### src/rtl/route_compute_mesh_pkg.sv
// Shared definitions for the mesh route-compute stage: flit type codes,
// one-hot output port constants and the packet-tracking FSM states.
package route_compute_mesh_pkg;

    // Flit type lives in the two most significant flit bits
    typedef enum logic [1:0] {
        FLIT_BODY   = 2'b00,
        FLIT_TAIL   = 2'b01,
        FLIT_HEAD   = 2'b10,
        FLIT_SINGLE = 2'b11
    } flit_type_e;

    // One-hot output port encoding {L,N,S,E,W} at bits [4:0]
    localparam logic [4:0] PORT_L    = 5'b10000;
    localparam logic [4:0] PORT_N    = 5'b01000;
    localparam logic [4:0] PORT_S    = 5'b00100;
    localparam logic [4:0] PORT_E    = 5'b00010;
    localparam logic [4:0] PORT_W    = 5'b00001;
    localparam logic [4:0] PORT_NONE = 5'b00000;

    typedef enum logic {
        ST_IDLE   = 1'b0,
        ST_LOCKED = 1'b1
    } rc_state_e;

endpackage

### src/rtl/route_compute_mesh_route_select.sv
// Combinational route selection: maps (cur, dst, neighbour stress) to a
// one-hot output port. Minimal adaptive routing between the two productive
// directions when ROUTE_ADAPTIVE_EN is defined, deterministic XY otherwise.
module route_select
    import route_compute_mesh_pkg::*;
#(
    parameter int X_W      = 2,
    parameter int Y_W      = 1,
    parameter int STRESS_W = 3
) (
    input  logic [X_W-1:0]      cur_x,
    input  logic [Y_W-1:0]      cur_y,
    input  logic [X_W-1:0]      dst_x,
    input  logic [Y_W-1:0]      dst_y,
    input  logic [STRESS_W-1:0] stress_e,
    input  logic [STRESS_W-1:0] stress_w,
    input  logic [STRESS_W-1:0] stress_n,
    input  logic [STRESS_W-1:0] stress_s,
    output logic [4:0]          port
);

    logic             dx_s;
    logic             dy_s;
    logic [4:0]       x_port_s;
    logic [4:0]       y_port_s;
    logic             pick_y_s;

`ifdef ROUTE_ADAPTIVE_EN
    logic [STRESS_W-1:0] x_stress_s;
    logic [STRESS_W-1:0] y_stress_s;

    // Stress of the productive X/Y neighbours; ties go to Y
    always_comb begin
        x_stress_s = (dst_x > cur_x) ? stress_e : stress_w;
        y_stress_s = (dst_y > cur_y) ? stress_s : stress_n;
        pick_y_s   = !(x_stress_s < y_stress_s);
    end
`else
    logic stress_sink_s;

    // XY routing never consults stress; the reduction only keeps the inputs referenced
    always_comb begin
        stress_sink_s = ^{stress_e, stress_w, stress_n, stress_s};
        pick_y_s      = stress_sink_s & 1'b0;
    end
`endif

    // Productive direction per axis, then final one-hot select
    always_comb begin
        dx_s     = (dst_x != cur_x);
        dy_s     = (dst_y != cur_y);
        x_port_s = (dst_x > cur_x) ? PORT_E : PORT_W;
        y_port_s = (dst_y > cur_y) ? PORT_S : PORT_N;
        case ({dx_s, dy_s})
            2'b00:   port = PORT_L;
            2'b10:   port = x_port_s;
            2'b01:   port = y_port_s;
            2'b11:   port = pick_y_s ? y_port_s : x_port_s;
            default: port = PORT_NONE;
        endcase
    end

endmodule

### src/rtl/route_compute_mesh.sv
// Mesh router route-compute stage: one-cycle registered pipeline that tags
// each flit with a one-hot output port. Heads lock a route for their packet;
// bodies/tails reuse it. Framing errors drop the flit and pulse err_o.
// Optional feature macro: ROUTE_ADAPTIVE_EN (minimal adaptive routing).
module route_compute_mesh
    import route_compute_mesh_pkg::*;
#(
    parameter int X_W      = 2,
    parameter int Y_W      = 1,
    parameter int DATA_W   = 32,
    parameter int STRESS_W = 3
) (
    input  logic                clk,
    input  logic                rst_n,
    input  logic [X_W-1:0]      cur_x,
    input  logic [Y_W-1:0]      cur_y,
    input  logic                in_valid,
    output logic                in_ready,
    input  logic [DATA_W-1:0]   in_data,
    input  logic [STRESS_W-1:0] stress_e,
    input  logic [STRESS_W-1:0] stress_w,
    input  logic [STRESS_W-1:0] stress_n,
    input  logic [STRESS_W-1:0] stress_s,
    output logic                out_valid,
    input  logic                out_ready,
    output logic [DATA_W-1:0]   out_data,
    output logic [4:0]          out_port,
    output logic                err_o
);

    rc_state_e         state_r;
    rc_state_e         next_state_s;
    logic [4:0]        route_q_r;
    logic [4:0]        next_route_s;
    logic [4:0]        route_s;
    logic [4:0]        sel_port_s;
    logic              legal_s;
    logic              accept_s;
    flit_type_e        ftype_s;
    logic              out_valid_r;
    logic [DATA_W-1:0] out_data_r;
    logic [4:0]        out_port_r;
    logic              err_r;

    route_select #(
        .X_W      (X_W),
        .Y_W      (Y_W),
        .STRESS_W (STRESS_W)
    ) u_route_select (
        .cur_x    (cur_x),
        .cur_y    (cur_y),
        .dst_x    (in_data[X_W-1:0]),
        .dst_y    (in_data[X_W+Y_W-1:X_W]),
        .stress_e (stress_e),
        .stress_w (stress_w),
        .stress_n (stress_n),
        .stress_s (stress_s),
        .port     (route_s)
    );

    assign in_ready  = !out_valid_r || out_ready;
    assign accept_s  = in_valid && in_ready;
    assign out_valid = out_valid_r;
    assign out_data  = out_data_r;
    assign out_port  = out_port_r;
    assign err_o     = err_r;

    // Framing check and next state/route for the flit currently offered
    always_comb begin
        ftype_s      = flit_type_e'(in_data[DATA_W-1:DATA_W-2]);
        legal_s      = 1'b0;
        next_state_s = state_r;
        next_route_s = route_q_r;
        sel_port_s   = PORT_NONE;
        case (state_r)
            ST_IDLE: begin
                case (ftype_s)
                    FLIT_HEAD: begin
                        legal_s      = 1'b1;
                        sel_port_s   = route_s;
                        next_route_s = route_s;
                        next_state_s = ST_LOCKED;
                    end
                    FLIT_SINGLE: begin
                        legal_s    = 1'b1;
                        sel_port_s = route_s;
                    end
                    default: legal_s = 1'b0;
                endcase
            end
            ST_LOCKED: begin
                case (ftype_s)
                    FLIT_BODY: begin
                        legal_s    = 1'b1;
                        sel_port_s = route_q_r;
                    end
                    FLIT_TAIL: begin
                        legal_s      = 1'b1;
                        sel_port_s   = route_q_r;
                        next_state_s = ST_IDLE;
                    end
                    default: legal_s = 1'b0;
                endcase
            end
            default: legal_s = 1'b0;
        endcase
    end

    // Pipeline register, FSM and error pulse; all frozen under backpressure
    always_ff @(posedge clk or negedge rst_n) begin
        if (!rst_n) begin
            state_r     <= ST_IDLE;
            route_q_r   <= PORT_NONE;
            out_valid_r <= 1'b0;
            out_data_r  <= '0;
            out_port_r  <= PORT_NONE;
            err_r       <= 1'b0;
        end else if (accept_s) begin
            state_r   <= next_state_s;
            route_q_r <= next_route_s;
            err_r     <= !legal_s;
            if (legal_s) begin
                out_valid_r <= 1'b1;
                out_data_r  <= in_data;
                out_port_r  <= sel_port_s;
            end else begin
                out_valid_r <= 1'b0;
            end
        end else begin
            err_r <= 1'b0;
            if (out_ready) begin
                out_valid_r <= 1'b0;
            end else begin
                out_valid_r <= out_valid_r;
            end
        end
    end

endmodule

### config.mk
export PLATFORM = asap7
export DESIGN_NAME = route_compute_mesh
export DESIGN_NICKNAME = d
export VERILOG_FILES = /design/src/rtl/route_compute_mesh_pkg.sv /design/src/rtl/route_compute_mesh_route_select.sv /design/src/rtl/route_compute_mesh.sv
export SDC_FILE = /design/constraint.sdc
export NUM_CORES = 1
export LEC_CHECK = 0
export CAP_MARGIN = 20
export CORE_AREA = 0.5 0.5 8.1 7.6
export CORNER = BC
export DETAILED_ROUTE_END_ITERATION = 10
export DIE_AREA = 0 0 8.6 8.1
export DONT_BUFFER_PORTS = 1
export PLACE_DENSITY = 0.84
export SYNTH_ARGS = -nofsm -noshare
export SYNTH_HDL_FRONTEND = slang
export SYNTH_HIERARCHICAL = 1
export SYNTH_MINIMUM_KEEP_SIZE = 0
export SYNTH_SLANG_ARGS = --single-unit
### constraint.sdc
# times in ps, capacitances in fF
create_clock -name clk -period 510 [get_ports clk]
set_clock_uncertainty 5 [all_clocks]
set_input_delay 127.5 -clock clk [delete_from_list [all_inputs] [get_ports clk]]
set_output_delay 127.5 -clock clk [all_outputs]
set_load 1 [all_outputs]
======== After elaboration in Yosys (flattened, before gate mapping) ========
Cells that the tools add are included.
word-level totals
  input bits .............................. 51
  logic and storage cells ................. 45
  output and inout bits ................... 40
  register bits ........................... 45
operators by class
  multiplexer cells ....................... 16
  $lt $le $gt $ge ......................... 2
  bitwise gates (word level) .............. 1
  reduce and logical (&&, ||, !) cells .... 12
  equal/unequal tests ..................... 8
operators with widths
  operator                                                               number
  5-bit one-hot mux with 3 select lines                                  1
  5-bit 2-to-1 mux                                                       2
  5-bit one-hot mux with 2 select lines                                  1
  2-bit equality test, second input constant                             4
  1-bit 2-to-1 mux                                                       8
  2-bit OR reduction                                                     3
  2-bit by 1-bit equality test with 1-bit output, second input constant  2
  2-bit zero test                                                        2
  4-bit 2-to-1 mux                                                       1
  1-bit one-hot mux with 2 select lines                                  2
  3-bit AND reduction                                                    1
  2-bit greater-than comparator                                          1
  1-bit zero test                                                        2
  2-bit 2-to-1 mux                                                       1
  2-bit inequality test                                                  1
  2-bit AND reduction                                                    1
  2-bit nonzero test                                                     1
  1-bit greater-than comparator                                          1
  1-bit logical AND                                                      1
  1-bit logical OR                                                       1
  1-bit inequality test                                                  1
  1-bit inverter                                                         1

======== Longest topological paths before layout ========
Gate-level depths: netlist of run 1.
  depth in word-level cells ............... 6
  gate-level depth with buffers ........... 7
  depth with buffers taken out ............ 7

======== Cells and area by module ========
The synthesis of run 1 kept the hierarchy.
modules (own cells, without submodules)
  module              cells an instance  area each (um2)  instances  seq. area each (um2)
  route_compute_mesh  223                32.295           1          17.059
  route_select        17                 1.618            1          0.000

======== Worst setup path after synthesis of run 1 ========
OpenSTA, ideal clock, no wires.
  kind .................................... in2out
  start ................................... in out_ready
  end ..................................... out in_ready
  slack ................................... 222.6 ps
  stages .................................. 2
  arrival ................................. 154.9 ps
  buffers on the path ..................... 1
  required time ........................... 377.5 ps
  cells stage by stage .................... OR2x2 -> BUFx6f
on the way
  word-level cells in the longest chain between the ends .. 1
ends and longest elaborated chain
  element             line                      text
  start: declaration  route_compute_mesh.sv:25  input logic out_ready,
  1-bit logical OR    route_compute_mesh.sv:61  assign in_ready = !out_valid_r || out_ready;
  end: declaration    route_compute_mesh.sv:18  output logic in_ready,
Every way passes these cells.

======== Final worst setup path of run 1 ========
Ends and elaborated chain as after synthesis.

==> flow_summary_export.csv, run 1 <==
group,metric,value,unit
timing,hold_ws,43.75,ps
route,drtPass1Iterations,3,
cells_and_area,area_delta_synth_final,6.793,%
worst_setup_path,path_buf_inv,0,
route,wirelength,572,µm
synth,synth_area,33.91,µm²
pwr,power.switching,0.0001362,W
route,avgViaCountPerCell,6.567,
synth,synth_cells,240,
worst_setup_path,start_kind,"input pin",
timing,rsz0062_at_grt,"no",
die,io_pins,91,
flow_run,max_cap_viol_count,0,
route,drc,0,
cells_and_area,final_cells,330,
synth,syn_area_per_cell,0.1413,µm²
timing,fin_crit,278.7,ps
worst_hold_path,hold_depth,2,
pwr,clockPowerShare,15.7,%
synth,ys_top_cells_by_area,"DFFASRHQNx1 (50%), AO21x2 (8.4%), AND3x1 (8.0%), INVx1 (6.6%), OA21x2 (4.2%)",
worst_setup_path,crit_path_top_delay_cell,"OR2x2",
placement,port_buffers,0,
worst_setup_path,r2r_cells,3,
placement,dp.cells,322,
timing,maxSlewViolCount,0,
worst_setup_path,critical-path-max-stage-delay,18,ps
worst_setup_path,end_kind,"output pin",
global_routing,track_usage,10.58,%
pwr,seqPwrFrac,49.9,%
synth,synth_cell_types,21,
die,fp-row-count,26,
cells_and_area,fin_nets,328,
synth,yosys_warnings,33,
timing,worst_pin_slew,108.0,ps
worst_setup_path,worstSetupPathType,"input pin to output pin",
synth,synth_top_area_share,50.30,%
route,m4_wirelength,61,µm
placement,place.gp.congestion,0.5460,
worst_setup_path,worst-endpoint-arrival,146,ps
timing,fmax,3.589,GHz
timing,fin_crit_sh,54.64,%
clocking,cts_tree,"built",
die,dieArea,69.66,µm²
pwr,powerDensity,11060,nW/µm²
die,die_y,8.100,µm
worst_hold_path,min_path_type,"flop to flop",
worst_setup_path,path_max_fanout,3,
cells_and_area,final_util,68.24,%
cells_and_area,antenna_cells,0,
timing,setup_viol,0,
worst_setup_path,crit_cells,1,
clocking,root_buffer,"BUFx2",
route,wl_m2,190,µm
worst_setup_path,required,378,ps
pwr,intPower,0.0002644,W
clocking,clock_sinks,45,
pwr,combPwrFrac,34.5,%
clocking,h-tree-depth,2,
cells_and_area,multi_input_area,12.83,µm²
route,dr_total_vias,2167,
clocking,clk_pin_slew,30,ps
run_status,status,"complete, no violations",
route,ant_nets,0,
timing,setup_tns,0,ps
placement,hpwl,420,µm
pwr,finalPower,0.0004006,W
cells_and_area,nFillCells,299,
synth,ys_ff_latch,45,
worst_setup_path,path_cells,"OR2x2",
route,drt-wirelength-per-cell,1.733,µm
timing,hold_violations,0,
die,die_width,8.600,µm
worst_setup_path,crit_family,"simple AND/OR/NAND/NOR gates",
synth,seq_area_frac_synth,50.30,%
global_routing,overflow,0,
pwr,max-vdd-ir-drop,2.189,mV
die,core-area,53.07,µm²
cells_and_area,drive_gt1_share,23.38,%
global_routing,grt_pass1_wl,945,µm
global_routing,grt_max_degree,46,
synth,synth_top_area_cell,"DFFASRHQNx1",
clocking,hold_buffers,0,
pwr,p_sw_share,34.00,%
global_routing,grt_pass1_vias,2132,
clocking,clock_path_buffers,2,
route,dr_wl_m3,271,µm
timing,maxSlewHeadroom,66.26,%
clocking,cts_resized,0,
route,highest_layer,"M5",
clocking,cts_buffers,5,
die,initial_utilization,63.90,%
cells_and_area,regArea,17.06,µm²
clocking,cts_setup_buffers,0,
pwr,cellLeakagePower,15.62,nW
clocking,clk_latency,40,ps
route,drt_iter0_drc,25,
==> cells in the mapped netlist <==
cell type,count
BUFx6f,8
OR3x1,11
NAND2x1,13
AND3x1,31
OAI21x1,7
BUFx4f,2
NAND2x2,1
BUFx3,4
AND2x4,2
XNOR2x1,2
OR2x2,1
OA21x2,14
AND3x2,2
XNOR2x2,2
DFFASRHQNx1,45
AO21x2,28
TIEHIx1,1
INVx1,51
OA211x2,7
NOR2x1,1
AO21x1,7
==> through the flow <==
stage	cell area, µm²	setup WS [ps]
2_1_floorplan	35.84	222.6
6_report	36.22	231.3
3_3_place_gp	35.60	209.9
3_5_place_dp	35.60	210.3
4_1_cts	36.22	231.2
5_1_grt	36.22	231.0
==> power groups by stage <==
stage | logic, W | clock network [W] | registers (W)
after global placement | 0.000135 | 0 | 0.000203
after global routing | 0.000145 | 0.0000672 | 0.000202
after detailed placement | 0.000138 | 0 | 0.000204
after floorplan | 0.000139 | 0 | 0.000199
final | 0.000138 | 0.0000627 | 0.000200
after CTS | 0.000138 | 0.0000636 | 0.000200
==> registers in the layout, summed over array words and instances (netlist names) <==
register	count
route_q_r	5
out_data	32
out_port	5
state_r	1
out_valid	1
err_o	1
==> cells in the final DEF, fill, tap and decap left out <==
master and count:
OA211x2 7, OR3x1 11, INVx5 1, DFFASRHQNx1 45, AND3x2 2, AO21x1 7
XNOR2x2 2, OR2x2 1, AND3x1 31, XNOR2x1 2, BUFx2 6, INVx1 51
OAI21x1 7, TIEHIx1 45, NOR2x1 1, NAND2x1 13, INVx3 1, AND2x4 2
AO21x2 28, NAND2x2 1, OA21x2 14
==> cell families after synthesis <==
kind of cell    after synthesis  share of synthesized area, %
simple gates                 62                         16.60
flops                        45                         50.30
buf+inv                      65                         11.74
xor+xnor                      4                         1.978
compound gates               63                         19.26
other cells                   1                        0.1290
==> routing by layer <==
metal  vias up  track usage (%)
M1         793                -
M2        1144            22.92
M3         174            20.45
M4          56            4.007
M5           0            4.892
M6           0                0
M7           -                0
==> final timing paths <==
check	start	end	slack, ps
worst max-delay path	out_ready	in_ready	231
worst min-delay path	route_q_r[0]	route_q_r[0]	44
worst max register to register	state_r	out_data[2]	241
worst min register to register	route_q_r[0]	route_q_r[0]	44
max in group asynchronous	rst_n	out_data[16]	424
min in group asynchronous	rst_n	out_data[4]	60
==> final cells by class <==
cell class / instances / area share (%)
tie: 45 / 5.435
sequential: 45 / 47.10
clock inverter: 2 / 0.4831
inverter: 51 / 6.159
clock buffer: 6 / 1.208
multi-input combinational: 129 / 35.43
tap: 52 / 4.187
Power figures use the tool's default switching activity.
==> run 2: changes to the inputs <==
--- a/config.mk
+++ b/config.mk
@@ -6,12 +6,12 @@
 export NUM_CORES = 1
 export LEC_CHECK = 0
 export CAP_MARGIN = 20
-export CORE_AREA = 0.5 0.5 8.1 7.6
+export CORE_AREA = 0.5 0.5 8.4 7.9
 export CORNER = BC
 export DETAILED_ROUTE_END_ITERATION = 10
-export DIE_AREA = 0 0 8.6 8.1
+export DIE_AREA = 0 0 8.9 8.4
 export DONT_BUFFER_PORTS = 1
-export PLACE_DENSITY = 0.84
+export PLACE_DENSITY = 0.79
 export SYNTH_ARGS = -nofsm -noshare
 export SYNTH_HDL_FRONTEND = slang
 export SYNTH_HIERARCHICAL = 1
==> constraint.sdc (replaced) <==
# times in ps, capacitances in fF
create_clock -name clk -period 289 [get_ports clk]
set_clock_uncertainty 5 [all_clocks]
set_input_delay 72.25 -clock clk [delete_from_list [all_inputs] [get_ports clk]]
set_output_delay 72.25 -clock clk [all_outputs]
set_load 1 [all_outputs]
==> run 2 against run 1 <==
First-iteration DRC count up 84%; clock power up 83%; cell count up 0.91%; design area up 0.68%; sequential cell count unchanged; combinational power up 78%; critical path type is now flop to flop; critical endpoint is now out_data[8]; highest routed layer unchanged.
==> flow_summary_export.csv, run 2 (same netlist as run 1, synthesis figures left out) <==
group,metric,value,unit
cells_and_area,drive_gt1_share,23.66,%
cells_and_area,multi_input_area,12.83,µm²
clocking,clk_pin_slew,30,ps
pwr,powerDensity,19540,nW/µm²
pwr,cellLeakagePower,15.80,nW
worst_setup_path,crit_path_top_delay_cell,"DFFASRHQNx1",
worst_setup_path,worst-endpoint-arrival,243,ps
worst_setup_path,critical-path-max-stage-delay,52,ps
pwr,power.switching,0.0002360,W
pwr,intPower,0.0004763,W
die,initial_utilization,59.41,%
die,die_width,8.900,µm
clocking,clock_path_buffers,2,
timing,worst_pin_slew,98.59,ps
worst_setup_path,path_cells,"OR2x2 > AND2x4 > NAND2x2 > AO21x2",
die,dieArea,74.76,µm²
worst_setup_path,start_kind,"flop",
worst_setup_path,required,311,ps
pwr,combPwrFrac,34.5,%
cells_and_area,final_common_cell,"INVx1",
global_routing,grt_pass1_wl,889,µm
die,core-area,57.08,µm²
timing,setup_viol,0,
timing,hold_violations,0,
die,fp-row-count,27,
flow_run,max_cap_viol_count,0,
die,die_y,8.400,µm
timing,maxSlewViolCount,0,
route,ant_nets,0,
route,avgViaCountPerCell,6.655,
clocking,cts_resized,0,
global_routing,track_usage,9.578,%
clocking,hold_buffers,0,
clocking,cts_buffers,5,
worst_setup_path,reg2reg_from,"out_valid",
pwr,max-vdd-ir-drop,3.426,mV
global_routing,overflow,0,
pwr,clockPowerShare,16.1,%
timing,maxSlewHeadroom,69.19,%
worst_setup_path,r2r_cells,4,
clocking,root_buffer,"BUFx2",
cells_and_area,fin_nets,330,
cells_and_area,final_util,63.88,%
worst_setup_path,worst_r2r_endpoint,"out_data[8]",
clocking,cts_setup_buffers,0,
worst_setup_path,end_kind,"flop",
placement,port_buffers,0,
clocking,clk_latency,39,ps
cells_and_area,largest_reg_flops,32,
timing,rsz0062_at_grt,"no",
placement,place.gp.congestion,0.5231,
timing,fin_crit_sh,76.39,%
route,dr_wl_m3,254,µm
worst_setup_path,path_buf_inv,0,
clocking,h-tree-depth,2,
route,drt-wirelength-per-cell,1.685,µm
route,wirelength,561,µm
worst_hold_path,min_path_type,"input pin to asynchronous set/reset pin",
route,drc,0,
timing,fmax,4.530,GHz
global_routing,grt_max_degree,46,
route,drtPass1Iterations,4,
global_routing,grt_pass1_vias,1989,
cells_and_area,final_cell_mix,"INVx1 (51), DFFASRHQNx1 (45), TIEHIx1 (45)",
run_status,status,"complete, no violations",
pwr,seqPwrFrac,49.4,%
timing,fin_crit,220.8,ps
worst_setup_path,worstSetupPathType,"flop to flop",
timing,hold_ws,4.557,ps
worst_setup_path,crit_family,"simple AND/OR/NAND/NOR gates",
die,io_pins,91,
route,drt_iter0_drc,46,
cells_and_area,nFillCells,308,
placement,hpwl,406.2,µm
route,m4_wirelength,80,µm
worst_setup_path,path_max_fanout,34,
worst_setup_path,r2r_setup_slack,68,ps
clocking,clock_sinks,45,
route,dr_total_vias,2216,
cells_and_area,area_delta_synth_final,7.524,%
clocking,cts_tree,"built",
timing,setup_tns,0,ps
route,wl_m2,188,µm
cells_and_area,antenna_cells,0,
cells_and_area,regArea,17.06,µm²
pwr,p_sw_share,33.13,%
==> run 2: worst max-delay path by stage <==
stage	start	endpoint	slack (ps)	cells past startpoint
after floorplan	in_data[0]	out_port[3]	89	7
after global placement	out_ready	out_data[25]	64	4
after detailed placement	out_ready	out_data[25]	64	4
after CTS	out_valid	out_data[24]	79	4
after global routing	state_r	out_data[30]	70	3
final	out_valid	out_data[8]	68	4
==> run 2: cell type report <==
cell class	instances	share of cell area, %
flip-flops and latches	45	46.78
well taps	54	4.318
clock inverters	1	0.2399
repair buffers	2	0.4798
multi-input cells	129	35.19
clock buffers	6	1.479
inverters	51	6.118
tie cells	45	5.398
==> run 2: through the flow <==
stage	setup slack, ps	power [W]	std cells	cell area (µm²)
after detailed placement	63.54	0.0006040	326	35.84
after floorplan	88.65	0.0005968	284	35.84
final	68.25	0.0007124	333	36.46
after CTS	78.94	0.0007148	333	36.46
after global routing	70.45	0.0007353	333	36.46
after global placement	63.67	0.0005993	326	35.84
==> run 2: worst register-to-register path: cells and delay by family (launching register included) <==
kind	cells	stage delay (ps)
flops	1	52
simple gates	3	112
compound gates	1	39
==> run 2: power groups by stage <==
| stage | clock, W | combinational (W) | sequential (W) |
|---|---|---|---|
| after global placement | 0 | 0.000242 | 0.000358 |
| after detailed placement | 0 | 0.000245 | 0.000359 |
| after CTS | 0.000117 | 0.000246 | 0.000352 |
| after global routing | 0.000122 | 0.000258 | 0.000355 |
| final | 0.000115 | 0.000246 | 0.000352 |
| after floorplan | 0 | 0.000245 | 0.000352 |
==> run 2: per-layer routing <==
| layer | part of all wire, % | track usage [%] | up-vias |
|---|---|---|---|
| M1 | - | - | 798 |
| M2 | 34 | 20.65 | 1189 |
| M3 | 45 | 18.92 | 179 |
| M4 | 14 | 4.578 | 50 |
| M5 | 6.6 | 3.095 | 0 |
| M6 | 0 | 0 | 0 |
| M7 | 0 | 0 | - |
==> run 3: changes to the inputs <==
--- a/config.mk
+++ b/config.mk
@@ -5,13 +5,14 @@
 export SDC_FILE = /design/constraint.sdc
 export NUM_CORES = 1
 export LEC_CHECK = 0
+export ABC_AREA = 1
 export CAP_MARGIN = 20
-export CORE_AREA = 0.5 0.5 8.4 7.9
+export CORE_AREA = 0.5 0.5 9.8 9.1
 export CORNER = BC
 export DETAILED_ROUTE_END_ITERATION = 10
-export DIE_AREA = 0 0 8.9 8.4
+export DIE_AREA = 0 0 10.3 9.6
 export DONT_BUFFER_PORTS = 1
-export PLACE_DENSITY = 0.79
+export PLACE_DENSITY = 0.77
 export SYNTH_ARGS = -nofsm -noshare
 export SYNTH_HDL_FRONTEND = slang
 export SYNTH_HIERARCHICAL = 1
==> constraint.sdc (replaced) <==
# times in ps, capacitances in fF
create_clock -name clk -period 187 [get_ports clk]
set_clock_uncertainty 5 [all_clocks]
set_input_delay 46.75 -clock clk [delete_from_list [all_inputs] [get_ports clk]]
set_output_delay 46.75 -clock clk [all_outputs]
set_load 1 [all_outputs]
==> run 3 against run 2 <==
Worst hold slack improved by 2.8 ps; synthesized cell count increased by 18%; first-iteration DRC count is 35% lower; register-to-register slack worse by 50 ps; sequential share of layout area shrank 12 points; critical endpoint is now in_ready; critical path depth decreased by 2.
==> flow_summary_export.csv, run 3 <==
group,metric,value,unit
pwr,combPwrFrac,48.2,%
global_routing,overflow,0,
worst_setup_path,path_cells,"INVx2 > NAND2x1",
placement,port_buffers,0,
worst_hold_path,hold_depth,2,
worst_setup_path,reg2reg_from,"state_r",
clocking,clk_pin_slew,31,ps
cells_and_area,fin_nets,407,
worst_setup_path,worstSetupPathType,"flop to output pin",
cells_and_area,final_cell_mix,"INVx1 (53), DFFASRHQNx1 (45), TIEHIx1 (45)",
worst_setup_path,start_kind,"flop",
route,drc,0,
synth,seq_area_frac_synth,39.31,%
route,drt-wirelength-per-cell,1.649,µm
synth,yosys_warnings,33,
route,drt_iter0_drc,30,
global_routing,grt_pass1_vias,2515,
synth,synth_top_area_share,39.31,%
die,fp-row-count,31,
die,dieArea,98.88,µm²
worst_setup_path,critical-path-max-stage-delay,52,ps
route,drtPass1Iterations,2,
global_routing,grt_max_degree,46,
synth,synth.most_common_cell,"INVx1",
synth,synth_common_cells,"INVx1 (53), DFFASRHQNx1 (45), NOR3x1 (39)",
pwr,powerDensity,31480,nW/µm²
route,highest_layer,"M5",
die,initial_utilization,56.14,%
route,m4_wirelength,69,µm
clocking,clock_sinks,45,
route,wirelength,691,µm
worst_setup_path,required,135,ps
route,dr_total_vias,2600,
pwr,p_sw_share,43.17,%
synth,async_flop_share,100.0,%
synth,synth_top_flop_cell,"DFFASRHQNx1",
timing,hold_violations,0,
synth,synth_area,43.39,µm²
placement,place.gp.congestion,0.5166,
flow_run,max_cap_viol_count,0,
synth,synth_cells,283,
clocking,root_buffer,"BUFx2",
timing,maxSlewViolCount,0,
pwr,max-vdd-ir-drop,8.081,mV
pwr,clockPowerShare,13.1,%
clocking,h-tree-depth,2,
worst_setup_path,path_max_fanout,3,
worst_setup_path,worst-endpoint-arrival,121,ps
synth,ys_ff_latch,45,
worst_hold_path,holdPathEnd,"state_r",
timing,setup_viol,0,
timing,worst_pin_slew,167.5,ps
cells_and_area,stdcell_area,48.83,µm²
route,ant_nets,0,
cells_and_area,largest_reg_flops,32,
placement,placed_cell_area,45.75,µm²
synth,ys_top_cells_by_area,"DFFASRHQNx1 (39%), NOR3x1 (14%), NOR2x2 (9.7%), AOI21x1 (8.6%), INVx1 (5.3%)",
clocking,clk_latency,41,ps
worst_setup_path,crit_path_top_delay_cell,"DFFASRHQNx1",
synth,synth_top_area_cell,"DFFASRHQNx1",
pwr,cellLeakagePower,21.42,nW
cells_and_area,antenna_cells,0,
cells_and_area,drive_gt1_share,24.93,%
pwr,power.switching,0.0006636,W
route,dr_wl_m3,342,µm
placement,dp.cells,379,
timing,maxSlewHeadroom,47.67,%
worst_setup_path,end_kind,"output pin",
clocking,cts_tree,"built",
global_routing,track_usage,9.235,%
worst_setup_path,r2r_setup_slack,18,ps
cells_and_area,area_delta_synth_final,12.53,%
die,io_pins,91,
cells_and_area,final_common_cell,"INVx1",
timing,fin_crit,173.2,ps
timing,rsz0062_at_grt,"no",
synth,synth_cell_types,25,
worst_setup_path,r2r_cells,5,
worst_setup_path,cp-startpoint,"out_valid",
global_routing,grt_pass1_wl,1153,µm
clocking,cts_buffers,5,
worst_hold_path,min_from,"in_data[30]",
timing,setup_tns,0,ps
synth,syn_area_per_cell,0.1533,µm²
route,wl_m2,235,µm
route,avgViaCountPerCell,6.205,
die,core-area,77.29,µm²
cells_and_area,final_cells,419,
clocking,cts_resized,0,
pwr,intPower,0.0008735,W
timing,fin_crit_sh,92.60,%
die,die_width,10.30,µm
clocking,clock_path_buffers,2,
pwr,finalPower,0.001537,W
placement,hpwl,495.1,µm
worst_hold_path,min_path_type,"input pin to flop",
die,die_y,9.600,µm
pwr,seqPwrFrac,38.7,%
worst_setup_path,worst_r2r_endpoint,"route_q_r[3]",
timing,fmax,5.775,GHz
run_status,status,"complete, no violations",
## run 3: power by group through the flow
stage / clock network (W) / registers, W / logic, W
detailed placement: 0 / 0.000606 / 0.000723
finish: 0.000201 / 0.000595 / 0.000741
floorplan: 0 / 0.000601 / 0.000718
global route: 0.000216 / 0.000601 / 0.000781
global placement: 0 / 0.000605 / 0.000712
CTS: 0.000207 / 0.000595 / 0.000746
## run 3: area by class of cell
class	instances	area, µm²
well taps	62	1.808
tie cells	45	1.968
repair buffers	42	3.616
flip-flops and latches	45	17.06
fillers	396	28.46
clock inverters	2	0.1458
clock buffers	6	0.5978
inverters	54	2.377
multi-input cells	163	21.26
## run 3: critical path: cells and delay by family, from the launching register on
kind	cells	cell delay, ps
AND/OR/NAND/NOR	1	16
buffers and inverters	1	12
flip-flops	1	52
## run 3: timing repair
action,in CTS,in global routing
hold endpoints to repair,70,6
hold buffers,26,6
setup buffers,0,0
## run 3: per-layer routing
metal,GRT usage (%),vias up
M7,0,-
M6,0,0
M5,3.131,0
M4,3.301,51
M3,18.81,167
M2,20.01,1404
M1,-,978
## run 3: worst max-delay path by stage
stage / depth (start not counted) / end
after global routing: 2 / in_ready
after floorplan: 6 / out_data[7]
after detailed placement: 5 / route_q_r[3]
final: 2 / in_ready
after global placement: 5 / route_q_r[3]
after CTS: 2 / in_ready
## run 3: cells by family (layout without fill, tap and decap cells)
group / count (synthesis) / count (layout) / synth area share [%]
flops: 45 / 45 / 39.31
compound gates: 51 / 51 / 13.78
other cells: 1 / 45 / 0.1008
fa+ha+maj: 2 / 2 / 0.6048
simple gates: 105 / 105 / 32.76
xor+xnor: 5 / 5 / 1.882
buf+inv: 74 / 104 / 11.56
## run 3: per-stage QoR
stage | util (%) | hold WS (ps) | setup slack (ps)
floorplan | - | 24.85 | 29.81
global placement | 59.20 | 25.56 | 26.01
detailed placement | 59.20 | 25.46 | 24.70
CTS | 62.61 | 0.01284 | 13.49
global route | 63.18 | 4.046 | 8.804
finish | 63.18 | 7.351 | 13.83
